## config.mk

```make
export PLATFORM = asap7
export DESIGN_NAME = ex_mem_pipe_stage
export DESIGN_NICKNAME = d
export VERILOG_FILES = /design/src/rtl/mips_pipe_pkg.sv /design/src/rtl/pipe_stage_slot.sv /design/src/rtl/ex_mem_pipe_stage.sv
export SDC_FILE = /design/constraint.sdc
export NUM_CORES = 1
export LEC_CHECK = 0
export BUFFER_PORTS_ARGS = -buffer_cell BUFx4_ASAP7_75t_R
export CORE_ASPECT_RATIO = 0.7
export CORE_MARGIN = 2
export CORE_UTILIZATION = 36
export CORNER = TC
export CTS_BUF_LIST = BUFx4_ASAP7_75t_R BUFx8_ASAP7_75t_R
export CTS_CLUSTER_SIZE = 25
export DETAILED_ROUTE_END_ITERATION = 7
export GPL_TIMING_DRIVEN = 0
export SYNTH_ARGS = -nofsm -noshare
export SYNTH_HDL_FRONTEND = slang
export SYNTH_HIERARCHICAL = 1
export SYNTH_MINIMUM_KEEP_SIZE = 0
export SYNTH_SLANG_ARGS = --single-unit
```

## constraint.sdc

```tcl
# times in ps, capacitances in fF
create_clock -name clk -period 260 [get_ports clk]
set_input_delay 39 -clock clk [delete_from_list [all_inputs] [get_ports clk]]
set_output_delay 39 -clock clk [all_outputs]
set_load 2 [all_outputs]
```

## src/rtl/mips_pipe_pkg.sv

```systemverilog
// rtl/mips_pipe_pkg.sv - shared EX->MEM payload type and default width constants
// Purpose: common definitions for the EX->MEM pipeline register and the stages around it.
// Contents:
//   EX_MEM_INST_W / EX_MEM_DATA_W / EX_MEM_ADDR_W  default field widths
//   ex_mem_payload_t                               {inst, res, wr_en, write_addr}
//   EX_MEM_PAYLOAD_W                               packed width of ex_mem_payload_t
package mips_pipe_pkg;

   localparam int EX_MEM_INST_W = 16;
   localparam int EX_MEM_DATA_W = 16;
   localparam int EX_MEM_ADDR_W = 3;

   // Field order matches the flat vector packing used inside ex_mem_pipe_stage,
   // so a default-width stage output can be cast straight to this type.
   typedef struct packed {
      logic [EX_MEM_INST_W-1:0] inst;
      logic [EX_MEM_DATA_W-1:0] res;
      logic                     wr_en;
      logic [EX_MEM_ADDR_W-1:0] write_addr;
   } ex_mem_payload_t;

   localparam int EX_MEM_PAYLOAD_W = $bits(ex_mem_payload_t);

endpackage

```

## src/rtl/pipe_stage_slot.sv

```systemverilog
// rtl/pipe_stage_slot.sv - one valid+payload register slot with load/advance/flush
// Purpose: a single pipeline slot; it takes a new beat whenever it is empty or its
//          current beat is leaving the same cycle, so a full slot passes beats with no bubble.
// Ports:
//   clk, rst_n            clock, asynchronous active-low reset
//   flush                 clears valid on the next edge, overriding any load
//   in_valid, in_payload  beat offered by the upstream side
//   out_valid, out_payload registered beat held by this slot
//   out_ready             downstream takes the held beat this cycle
module pipe_stage_slot
   import mips_pipe_pkg::*;
#(
   parameter int W = EX_MEM_PAYLOAD_W
) (
   input  logic         clk,
   input  logic         rst_n,
   input  logic         flush,
   input  logic         in_valid,
   input  logic [W-1:0] in_payload,
   output logic         out_valid,
   input  logic         out_ready,
   output logic [W-1:0] out_payload
);

   logic         valid_d;
   logic         valid_q;
   logic [W-1:0] payload_d;
   logic [W-1:0] payload_q;
   logic         load;

   always_comb begin
      load      = ~valid_q | out_ready;
      valid_d   = valid_q;
      payload_d = payload_q;
      if (flush) begin
         // Payload is left alone on flush; the cleared valid masks it.
         valid_d = 1'b0;
      end else if (load) begin
         valid_d = in_valid;
         if (in_valid) begin
            payload_d = in_payload;
         end
      end
   end

   always_ff @(posedge clk or negedge rst_n) begin
      if (!rst_n) begin
         valid_q   <= 1'b0;
         payload_q <= '0;
      end else begin
         valid_q   <= valid_d;
         payload_q <= payload_d;
      end
   end

   assign out_valid   = valid_q;
   assign out_payload = payload_q;

endmodule

```

## src/rtl/ex_mem_pipe_stage.sv

```systemverilog
// rtl/ex_mem_pipe_stage.sv - parametrised EX->MEM pipeline register with handshake, stall, flush
// Purpose: carries instruction, ALU result, write enable and write address through STAGES
//          chained slots between the execute ALU and the memory stage.
// Build option: EX_MEM_SKID_EN adds a one-entry input skid slot; in_ready then comes from a
//          flop (skid empty) and capacity becomes STAGES+1. Without it in_ready is
//          combinational through the ready chain from out_ready and capacity is STAGES.
// Ports:
//   clk, rst                      clock, asynchronous active-low reset
//   flush                         squash every in-flight beat (and the beat offered this cycle)
//   in_valid / in_ready           upstream handshake
//   in_inst, in_res, in_wr_en, in_write_addr      upstream payload
//   out_valid / out_ready         downstream handshake
//   out_inst, out_res, out_wr_en, out_write_addr  downstream payload (out_wr_en gated by out_valid)
module ex_mem_pipe_stage
   import mips_pipe_pkg::*;
#(
   parameter int INST_W = EX_MEM_INST_W,
   parameter int DATA_W = EX_MEM_DATA_W,
   parameter int ADDR_W = EX_MEM_ADDR_W,
   parameter int STAGES = 1
) (
   input  logic              clk,
   input  logic              rst,
   input  logic              flush,
   input  logic              in_valid,
   output logic              in_ready,
   input  logic [INST_W-1:0] in_inst,
   input  logic [DATA_W-1:0] in_res,
   input  logic              in_wr_en,
   input  logic [ADDR_W-1:0] in_write_addr,
   output logic              out_valid,
   input  logic              out_ready,
   output logic [INST_W-1:0] out_inst,
   output logic [DATA_W-1:0] out_res,
   output logic              out_wr_en,
   output logic [ADDR_W-1:0] out_write_addr
);

   localparam int PW = INST_W + DATA_W + 1 + ADDR_W;

   if (STAGES < 1) begin : g_bad_stages
      $error("ex_mem_pipe_stage: STAGES must be >= 1");
   end

   logic              head_valid;
   logic              head_ready;
   logic [PW-1:0]     head_payload;
   logic [PW-1:0]     in_payload;
   logic [STAGES-1:0] slot_valid;
   logic [STAGES-1:0] down_ready;
   logic [PW-1:0]     slot_payload [STAGES];
   logic              tail_wr_en;

   assign in_payload = {in_inst, in_res, in_wr_en, in_write_addr};

   // Slot i may hand its beat on when every slot behind it toward MEM is full and MEM
   // is taking, or any of them has a hole. Written directly from the valid flops so the
   // ready chain never feeds back on itself.
   for (genvar i = 0; i < STAGES; i++) begin : g_ready
      if (i == STAGES - 1) begin : g_last
         assign down_ready[i] = out_ready;
      end else begin : g_mid
         assign down_ready[i] = ~(&slot_valid[STAGES-1:i+1]) | out_ready;
      end
   end

   assign head_ready = ~slot_valid[0] | down_ready[0];

   for (genvar i = 0; i < STAGES; i++) begin : g_slot
      logic          src_valid;
      logic [PW-1:0] src_payload;
      if (i == 0) begin : g_head
         assign src_valid   = head_valid;
         assign src_payload = head_payload;
      end else begin : g_chain
         assign src_valid   = slot_valid[i-1];
         assign src_payload = slot_payload[i-1];
      end
      pipe_stage_slot #(.W(PW)) u_slot (
         .clk         (clk),
         .rst_n       (rst),
         .flush       (flush),
         .in_valid    (src_valid),
         .in_payload  (src_payload),
         .out_valid   (slot_valid[i]),
         .out_ready   (down_ready[i]),
         .out_payload (slot_payload[i])
      );
   end

`ifdef EX_MEM_SKID_EN
   logic          skid_valid;
   logic [PW-1:0] skid_payload;

   // The skid only captures a beat that the head slot cannot take this cycle; while it
   // holds one, it is the head's source and upstream is held off.
   pipe_stage_slot #(.W(PW)) u_skid (
      .clk         (clk),
      .rst_n       (rst),
      .flush       (flush),
      .in_valid    (in_valid & ~skid_valid & ~head_ready),
      .in_payload  (in_payload),
      .out_valid   (skid_valid),
      .out_ready   (head_ready),
      .out_payload (skid_payload)
   );

   assign in_ready     = ~skid_valid;
   assign head_valid   = skid_valid | in_valid;
   assign head_payload = skid_valid ? skid_payload : in_payload;
`else
   assign in_ready     = head_ready;
   assign head_valid   = in_valid;
   assign head_payload = in_payload;
`endif

   assign out_valid = slot_valid[STAGES-1];
   assign {out_inst, out_res, tail_wr_en, out_write_addr} = slot_payload[STAGES-1];
   assign out_wr_en = tail_wr_en & out_valid;

endmodule
```

==> summary.md, run 1 <==
| Metric | Value |
|---|---|
| Outcome | finished, final reports clean |
| Comb power frac | 0.358 |
| Drt first pass iters | 3 |
| Slew Viols, Final | 0 |
| Resize count post-CTS | 0 |
| First-pass GRT wire length | 1030 um |
| DRC | 0 |
| Total power after layout | 0.436 mW |
| Antenna viol nets, final | 0 |
| Required @ worst endpoint | 221 ps |
| Cts hold-fix bufs | 2 |
| Buffers on Ports | 78 |
| Part of the Yosys area used for sequential elements | 0.536 |
| Setup CP Type | reg -> out |
| Most frequent cells in the layout | BUFx4, INVx1, DFFASRHQNx1, TIEHIx1, AO21x2 |
| Post-route setup slack | 23.9 ps |
| Area growth, synth to finish | 45.7% |
| Crit path DAT | 197 ps |
| Setup violations, final | 0 |
| Minimum clock period | 236 ps |
| CP endpoint kind | output port |
| CTS Buf Count | 5 |
| Syn Area/Cell | 0.155 um^2 |
| Main synth FF type | DFFASRHQNx1 |
| Worst relative slew slack | 0.706 |
| Part of the cycle the worst path needs | 0.908 |
| Crit start category | register |
| CTS sink cnt | 37 |
| Netlist cell types | 18 |
| WL final | 663 um |
| Overflow after GRT | 0 |
| Row cnt | 25 |
| Ratio of cells with drive above 1 in the final layout | 0.495 |
| Setup TNS | 0 ps |
| Vias in the first global route | 1945 |
| Fmax | 4240 MHz |
| Worst r2r path cells | 4 |
| Via density | 5.84 |
| Root Driver | BUFx4 |
| Largest net degree at the start of global routing | 38 |
| Core Box Area | 68.2 um^2 |
| Final Skew | 2.01 ps |
| Hold crit path type | in -> async |
| Yosys warns | 33 |
| Worst-path clk slew | 21 ps |
| Leakage | 29.7 nW |
| Switching power | 0.128 mW |
| Commonest non-fill, non-tap cell in the layout | BUFx4 |
| CTS tree | done |
| Power density cells | 11400 mW/mm^2 |
| Crit Reg-Reg Startpoint | g_slot[0].u_slot/out_valid |
| Flop2flop setup slack | 55 ps |
| CP Launch Point | g_slot[0].u_slot/out_valid |
| Worst r2r dst | g_slot[0].u_slot/out_payload[16] |
| Via Count | 2002 |
| Internal power | 0.308 mW |
| Die Footprint | 158 um^2 |
| Sequential Power Share | 0.395 |
| Max clock buf depth | 2 |
| Yosys reg bits | 37 |
| Clock power share | 0.247 |
| Nets | 333 |
| Ant diodes | 0 |
| Skew-Pair Late Insertion Delay | 54 ps |
| DRT iter0 DRCs | 57 |
| Io pins | 79 |
| # Post-CTS Setup Buffers | 0 |
| Final hold vios | 0 |
| Hpwl dp | 508 um |
| Die height | 11.1 um |
| Peak supply drop | 3.48 mV |
| Finished Core Util | 0.559 |
| Die X | 14.2 um |
| WL/cell | 1.93 um |
| Ys async rst share | 1.00 |
| Max-cap violations | 0 |
| Routability cong. | 0.530 |
| H-Tree Depth | 2 |
| Mapped Cells | 169 |
| Max FO, Critical Path | 3 |
| Starting density of the core | 0.384 |
| Slew at the pin closest to its max-slew limit | 94.2 ps |
| Netlist Area Pre-Place | 26.2 um^2 |
| Net Sw Frac | 0.293 |
| Post-placement setup slack | 59.8 ps |
| Total track usage | 0.0514 |
| RSZ-0062 raised after global routing | false |
==> area by class of cell <==
type | instances | area (um^2)
flip-flops and latches | 37 | 14.0
well taps | 50 | 1.46
tie cells | 37 | 1.62
plain buffers | 14 | 2.06
repair buffers | 80 | 8.11
inverters | 40 | 1.79
clock buffers | 8 | 0.816
multi-input cells | 77 | 8.24
fillers | 416 | 30.0
==> flip-flops by register name, indices dropped and copies added, names as in the netlist <==
name                       cells
g_slot.u_slot/out_payload     36
g_slot.u_slot/out_valid        1
==> per-stage QoR <==
| step | hold slack (ps) | instance area (um^2) | std cells |
|---|---|---|---|
| 2_1_floorplan | 17.8 | 27.7 | 205 |
| 4_1_cts | 13.2 | 38.1 | 343 |
| 6_report | 11.4 | 38.1 | 343 |
| 3_5_place_dp | 59.1 | 37.1 | 333 |
| 3_3_place_gp | 59.2 | 37.1 | 333 |
| 5_1_grt | 11.5 | 38.1 | 343 |
==> layer usage <==
layer | vias up | routed length [um] | global-route usage
M7 | - | 0 | 0
M6 | 0 | 0 | 0
M5 | 0 | 40 | 0.0207
M4 | 39 | 86 | 0.0334
M3 | 118 | 260 | 0.0828
M2 | 1076 | 274 | 0.118
M1 | 769 | - | -
==> critical path, cell delays in order, from the launching register on <==
cell and delay (ps):
DFFASRHQNx1 66, INVx1 28, AND2x4 25, BUFx4 24
==> cell usage after synthesis, types with 3 or more instances <==
cell	instances	share of area
INVx1	38	0.064
DFFASRHQNx1	37	0.54
AO21x2	30	0.12
AND4x1	29	0.11
AND4x2	7	0.031
AO21x1	6	0.020
BUFx12f	4	0.040
BUFx3	4	0.013
BUFx2	3	0.0084
BUFx6f	3	0.017
==> worst max-delay path by stage <==
stage	to	slack [ps]	cells after the start
after floorplan	g_slot[0].u_slot/out_payload[0]	71	4
after global placement	g_slot[0].u_slot/out_payload[17]	60	4
after detailed placement	g_slot[0].u_slot/out_payload[17]	60	4
after CTS	out_wr_en	22	3
after global routing	out_wr_en	17	3
final	out_wr_en	24	3
==> power by group through the flow <==
| stage | Clock (mW) | Sequential [mW] | Combinational [mW] |
|---|---|---|---|
| after floorplan | 0 | 0.175 | 0.0857 |
| after global placement | 0 | 0.176 | 0.158 |
| after detailed placement | 0 | 0.176 | 0.158 |
| after CTS | 0.110 | 0.172 | 0.159 |
| after global routing | 0.114 | 0.173 | 0.165 |
| final | 0.108 | 0.172 | 0.156 |
==> cell families (layout without fill, tap and decap cells) <==
| logic type | Yosys count | in the layout | share of synthesized area |
|---|---|---|---|
| other | 1 | 37 | 0.00167 |
| and+or+nand+nor | 40 | 40 | 0.173 |
| AOI/OAI and AO/OA | 37 | 37 | 0.142 |
| buffers and inverters | 54 | 142 | 0.147 |
| DFF | 37 | 37 | 0.536 |
No activity file was read; power rests on OpenSTA's default activity.
==> inputs of run 2 (changes only) <==
--- a/config.mk
+++ b/config.mk
@@ -16,6 +16,4 @@
 export GPL_TIMING_DRIVEN = 0
 export SYNTH_ARGS = -nofsm -noshare
 export SYNTH_HDL_FRONTEND = slang
-export SYNTH_HIERARCHICAL = 1
-export SYNTH_MINIMUM_KEEP_SIZE = 0
 export SYNTH_SLANG_ARGS = --single-unit
==> run 2 against run 1 <==
  * Total power rose by 4.8%
  * Critical path depth is the same
  * Register-to-register slack lost 30 ps
  * Final cell count rose by 10%
  * Cell area rose by 4.9%
  * Fmax down 6.1%
  * Sequential power barely moved
  * Combinational power increased by 14%
  * Worst setup slack lost 15 ps
  * Via count increased by 3.4%
  * Highest routed layer unchanged
==> summary.md, run 2 <==
| Metric | Value |
|---|---|
| Outcome | finished, final reports clean |
| Netlist cell types | 15 (-3) |
| Syn Area/Cell | 0.139 um^2 (-10%) |
| Final Skew | 2.25 ps (+0.235 ps) |
| Largest family of logic cells by synthesized area | buffers and inverters |
| Minimum clock period | 251 ps (+15.4 ps) |
| Power density cells | 11400 mW/mm^2 (-0.12%) |
| Slew at the pin closest to its max-slew limit | 100 ps (+6.06 ps) |
| M2 WL | 298 um (+8.8%) |
| Slew Viols, Final | 0 (unchanged) |
| Worst-path clk slew | 21 ps (about the same) |
| Ranking of synthesized cells by area | DFFASRHQNx1, AND4x1, BUFx2, AO21x2, INVx1 |
| Switching power | 0.132 mW (+3.6%) |
| Clock power share | 0.233 (-0.014) |
| Drt first pass iters | 2 (-1) |
| Setup violations, final | 0 (unchanged) |
| Largest net degree at the start of global routing | 38 (unchanged) |
| Hold crit path type | in -> async |
| Starting density of the core | 0.382 (-0.00171) |
| WL M4 | 85 um (-1.2%) |
| Row cnt | 26 (+4.0%) |
| Crit path DAT | 212 ps (+15 ps) |
| Buffers on Ports | 78 (unchanged) |
| RSZ-0062 raised after global routing | false |
| CTS Buf Count | 5 (unchanged) |
| Top cells by count, synth | BUFx2, INVx1, DFFASRHQNx1 |
| Setup CP Type | reg -> out |
| Worst relative slew slack | 0.687 (-0.0189) |
| Part of the Yosys area used for sequential elements | 0.499 (-0.0370) |
| Adder-Cell Fraction of Synth Area | 0 (unchanged) |
| Leakage | 30.6 nW (+3.1%) |
| Fmax | 3980 MHz (-6.1%) |
| Most frequent cells in the layout | BUFx4, BUFx2, INVx1 |
| Ys async rst share | 1.00 (unchanged) |
| Core Box Area | 73.5 um^2 (+7.9%) |
| Via Count | 2071 (+3.4%) |
| Synthesized-area fraction occupied by and/or/nand/nor cells | 0.150 (-0.0229) |
| Setup TNS | 0 ps (unchanged) |
| CP endpoint kind | output port |
| Final hold vios | 0 (unchanged) |
| Commonest non-fill, non-tap cell in the layout | BUFx4 |
| Required @ worst endpoint | 221 ps (about the same) |
| Routed M3 length | 258 um (-0.77%) |
| Io pins | 79 (unchanged) |
| Sequential Power Share | 0.377 (-0.018) |
| H-Tree Depth | 2 (unchanged) |
| XOR/XNOR Fraction of Synth Area | 0 (unchanged) |
| Overflow after GRT | 0 (unchanged) |
| Main synth FF type | DFFASRHQNx1 |
| Post-route insts no fill | 378 (+10%) |
| Yosys top cell area share | 0.499 (-0.0370) |
| Mapped Cells | 202 (+20%) |
| Skew-Pair Late Insertion Delay | 54 ps (about the same) |
| Nets | 367 (+10%) |
| Hpwl dp | 535 um (+5.3%) |
| Final instance area | 40.0 um^2 (+4.9%) |
| Ant diodes | 0 (unchanged) |
| WL/cell | 1.82 um (-6.0%) |
| Net Sw Frac | 0.290 (-0.00340) |
| Die Footprint | 166 um^2 (+5.0%) |
| Max-cap violations | 0 (unchanged) |
| Vias in the first global route | 2022 (+4.0%) |
| Ratio of cells with drive above 1 in the final layout | 0.521 (+0.0266) |
| Yosys warns | 1 (-97%) |
| Internal power | 0.325 mW (+5.3%) |
| Routability cong. | 0.525 (-0.91%) |
| Resize count post-CTS | 0 (unchanged) |
| Area leader, netlist | DFFASRHQNx1 |
| Netlist Area Pre-Place | 28.1 um^2 (+7.4%) |
| WL final | 687 um (+3.6%) |
| CTS sink cnt | 37 (unchanged) |
| Yosys reg bits | 37 (unchanged) |
| Peak supply drop | 3.86 mV (+11%) |
| Total track usage | 0.0503 (-0.00104) |
| CTS tree | done |
| Root Driver | BUFx4 |
| Placed insts | 368 (+11%) |
| Part of the cycle the worst path needs | 0.967 (+0.0594) |
| Compound-Gate Fraction of Synth Area | 0.132 (-0.00977) |
| Antenna viol nets, final | 0 (unchanged) |
| Area growth, synth to finish | 42.3% |
| Crit start category | register |
| Die X | 14.6 um (+2.6%) |
| Most common cell in the netlist | BUFx2 |
| First-pass GRT wire length | 1040 um (+1.8%) |
| Hold slack final | 8.69 ps (-2.66 ps) |
| Placed Instance Area | 39.1 um^2 (+5.4%) |
| Via density | 5.48 (-6.1%) |
| Comb power frac | 0.390 (+0.032) |
| Highest Signal Layer | M5 |
| DRT iter0 DRCs | 26 (-54%) |
| Die height | 11.4 um (+2.3%) |
| Flop2flop setup slack | 25 ps (-30 ps) |
| Max FO, Critical Path | 11 (+8) |
| DRC | 0 (unchanged) |
| Max clock buf depth | 2 (unchanged) |
| Largest register FFs | 36 (unchanged) |
==> run 2: changes by cell type in the layout (fill, tap and decap cells not counted), sizes merged <==
cell	change
BUF	+35
AND2	-1
INV	-1
NAND2	-1
NOR2	+1
==> run 2: path summary, 6_finish.rpt <==
| check | from | to | depth (start not counted) |
|---|---|---|---|
| max reg2reg | g_slot[0].u_slot.out_valid | g_slot[0].u_slot.out_payload[18] | 5 |
| max in group asynchronous | rst | g_slot[0].u_slot.out_payload[9] | 2 |
| min | rst | g_slot[0].u_slot.out_payload[11] | 2 |
| min in group clk | flush | g_slot[0].u_slot.out_valid | 3 |
| min reg2reg | g_slot[0].u_slot.out_payload[27] | g_slot[0].u_slot.out_payload[27] | 2 |
| max | g_slot[0].u_slot.out_valid | in_ready | 3 |
==> run 2: per-stage QoR <==
step | total power [mW] | util | worst slack, ps
detailed placement | 0.356 | 0.532 | 44.5
global placement | 0.355 | 0.532 | 44.3
finish | 0.457 | 0.544 | 8.51
CTS | 0.462 | 0.544 | 6.02
global route | 0.474 | 0.544 | 1.53
floorplan | 0.283 | - | 61.8
==> run 2: worst max-delay path, stage by stage (launching register included) <==
cell         delay, ps
DFFASRHQNx1         66
OR2x6               39
BUFx12f             23
BUFx4               27
==> run 2: logic make-up (layout without fill, tap and decap cells) <==
kind of cell	after synthesis	count (layout)
other cells	1	37
compound gates	37	37
simple gates	39	39
flops	37	37
buf+inv	88	176
==> run 2: layer usage <==
| metal | GRT usage | vias to the layer above |
|---|---|---|
| M7 | 0 | - |
| M6 | 0 | 0 |
| M5 | 0.0205 | 0 |
| M4 | 0.0356 | 37 |
| M3 | 0.0771 | 115 |
| M2 | 0.117 | 1084 |
| M1 | - | 835 |
==> run 2: area by class of cell <==
type,instances,area [um^2]
timing repair buffer,82,8.28
tap,52,1.52
buffer,48,4.11
tie,37,1.62
clock buffer,7,0.787
sequential,37,14.0
multi-input combinational,76,7.93
fill,417,33.5
inverter,39,1.72
==> run 2: power by group through the flow <==
stage	sequential (mW)	combinational (mW)	clock (mW)
after CTS	0.173	0.181	0.109
after detailed placement	0.176	0.180	0
after global routing	0.173	0.188	0.113
final	0.172	0.178	0.106
after global placement	0.176	0.179	0
after floorplan	0.175	0.107	0
==> run 2: repair_timing <==
item / in CTS / in global routing
setup endpoints to repair: 1 / 0
endpoints found under the hold margin: 5 / 0
setup buffers: 2 / 0
hold buffers: 2 / 0
==> inputs of run 3 (changes only) <==
--- a/config.mk
+++ b/config.mk
@@ -13,7 +13,7 @@
 export CTS_BUF_LIST = BUFx4_ASAP7_75t_R BUFx8_ASAP7_75t_R
 export CTS_CLUSTER_SIZE = 25
 export DETAILED_ROUTE_END_ITERATION = 7
-export GPL_TIMING_DRIVEN = 0
+export SETUP_SLACK_MARGIN = 40.0
 export SYNTH_ARGS = -nofsm -noshare
 export SYNTH_HDL_FRONTEND = slang
 export SYNTH_SLANG_ARGS = --single-unit
==> run 3 against run 2 <==
  * Final cell count fell by 9.8%
  * Largest power group is now sequential cells
  * Wire length decreased by 0.44%
  * Highest routed layer unchanged
  * Clock-buffer cell count shrank 1
==> summary.md, run 3 (synthesized netlist as in run 2, its figures left out) <==
| Metric | Value |
|---|---|
| Outcome | finished, final reports clean |
| Routability cong. | 0.523 (-0.27%) |
| Fillcell total | 403 (-3.4%) |
| Most frequent cells in the layout | BUFx4, INVx1, DFFASRHQNx1, TIEHIx1, AND4x1 |
| Ant diodes | 0 (unchanged) |
| Worst r2r path cells | 5 (unchanged) |
| Slew at the pin closest to its max-slew limit | 90.7 ps (-9.55 ps) |
| Slew Viols, Final | 0 (unchanged) |
| M2 WL | 267 um (-10%) |
| Die Footprint | 166 um^2 (unchanged) |
| CP endpoint kind | output port |
| Via Count | 1993 (-3.8%) |
| Die X | 14.6 um (unchanged) |
| Commonest non-fill, non-tap cell in the layout | BUFx4 |
| Fmax | 4390 MHz (+10%) |
| Root Driver | BUFx4 |
| Largest register FFs | 36 (unchanged) |
| Routed M3 length | 261 um (+1.2%) |
| WL/cell | 2.01 um (+10%) |
| DRC | 0 (unchanged) |
| Core Box Area | 73.5 um^2 (unchanged) |
| Max clock buf depth | 2 (unchanged) |
| Worst-path clk slew | 24 ps (+2 ps) |
| CTS sink cnt | 37 (unchanged) |
| Leakage | 28.1 nW (-8.1%) |
| Seq. cell area | 14.0 um^2 (unchanged) |
| DRT iter0 DRCs | 19 (-27%) |
| Drt first pass iters | 4 (+2) |
| H-Tree Depth | 2 (unchanged) |
| Setup CP Type | reg -> out |
| Max FO, Critical Path | 2 (-9) |
| Setup violations, final | 0 (unchanged) |
| Overflow after GRT | 0 (unchanged) |
| Io pins | 79 (unchanged) |
| Max-cap violations | 0 (unchanged) |
| Starting density of the core | 0.382 (unchanged) |
| WL M4 | 111 um (+31%) |
| Via density | 5.84 (+6.7%) |
| Worst relative slew slack | 0.717 (+0.0298) |
| Total power after layout | 0.436 mW (-4.7%) |
| Multi-input logic area | 7.93 um^2 (unchanged) |
| Final hold vios | 0 (unchanged) |
| RSZ-0062 raised after global routing | true |
| Total track usage | 0.0513 (+0.000996) |
| WL final | 684 um (-0.44%) |
| Peak supply drop | 4.30 mV (+11%) |
| Buffers on Ports | 78 (unchanged) |
| Skew-Pair Late Insertion Delay | 55 ps (+2 ps) |
| Hold crit path type | in -> async |
| Largest net degree at the start of global routing | 38 (unchanged) |
| Power density cells | 11700 mW/mm^2 (+2.0%) |
| Die height | 11.4 um (unchanged) |
| Vias in the first global route | 1874 (-7.3%) |
| Area growth, synth to finish | 33.0% |
| Antenna viol nets, final | 0 (unchanged) |
| Crit start category | register |
| Row cnt | 26 (unchanged) |
| Crit path DAT | 189 ps (-23 ps) |
| Setup TNS | 0 ps (unchanged) |
| Finished Core Util | 0.508 (-0.0357) |
| Minimum clock period | 228 ps (-23.5 ps) |
| Nets | 329 (-10%) |
| Part of the cycle the worst path needs | 0.877 (-0.0903) |
| Final Skew | 3.00 ps (+0.757 ps) |
| CTS tree | done |
| Hpwl dp | 510 um (-4.7%) |
| Required @ worst endpoint | 221 ps (about the same) |
| First-pass GRT wire length | 1040 um (-0.67%) |
| Ratio of cells with drive above 1 in the final layout | 0.464 (-0.0578) |
| CTS Buf Count | 5 (unchanged) |
[run 3: critical path, stage by stage (launching register included)]
cell	delay (ps)
DFFASRHQNx1	67
OR2x6	33
BUFx12f	17
BUFx6f	16
[run 3: where the power goes]
part | switching, mW | leakage [nW] | internal (mW)
clock network | 0.0588 | 1.01 | 0.0510
registers | 0.00753 | 6.28 | 0.165
logic | 0.0674 | 20.8 | 0.0862
total | 0.134 | 28.1 | 0.302
[run 3: what timing repair did]
action                     CTS  global route
cloned                       1             0
resized for setup            7             6
hold buffers                 2             0
pin swaps                    2             0
setup buffers                5             0
hold endpoints to repair    37             0
setup endpoints to repair   11            17
[run 3: stage by stage]
step	instance area, um^2	setup WS, ps	hold WS (ps)	std cells
after global routing	37.4	25.6	6.52	341
after global placement	35.5	42.8	58.7	325
after detailed placement	35.5	40.4	58.7	325
final	37.4	32.0	9.19	341
after CTS	37.2	31.2	10.4	341
after floorplan	29.7	61.8	17.8	238
[run 3: worst paths after layout]
check,slack [ps],to,from
max,32,in_ready,g_slot[0].u_slot.out_valid
min in group clk,11,g_slot[0].u_slot.out_valid,flush
min,9,g_slot[0].u_slot.out_payload[10],rst
max in group asynchronous,222,g_slot[0].u_slot.out_payload[19],rst
min reg2reg,69,g_slot[0].u_slot.out_payload[32],g_slot[0].u_slot.out_payload[32]
max reg2reg,45,g_slot[0].u_slot.out_payload[21],g_slot[0].u_slot.out_valid
[run 3: cell type report]
class / instances / area share
Multi-Input combinational cell: 76 / 0.212
Clock buffer: 6 / 0.0183
Timing Repair Buffer: 92 / 0.259
Clock inverter: 2 / 0.00429
Sequential cell: 37 / 0.375
Tie cell: 37 / 0.0433
Tap cell: 52 / 0.0406
Inverter: 39 / 0.0464
[run 3: per-layer routing]
| layer | vias up | global-route usage | part of all wire |
|---|---|---|---|
| M4 | 35 | 0.0406 | 0.16 |
| M5 | 0 | 0.0220 | 0.064 |
| M6 | 0 | 0 | 0 |
| M1 | 760 | - | - |
| M2 | 1046 | 0.110 | 0.39 |
| M7 | - | 0 | 0 |
| M3 | 152 | 0.0825 | 0.38 |
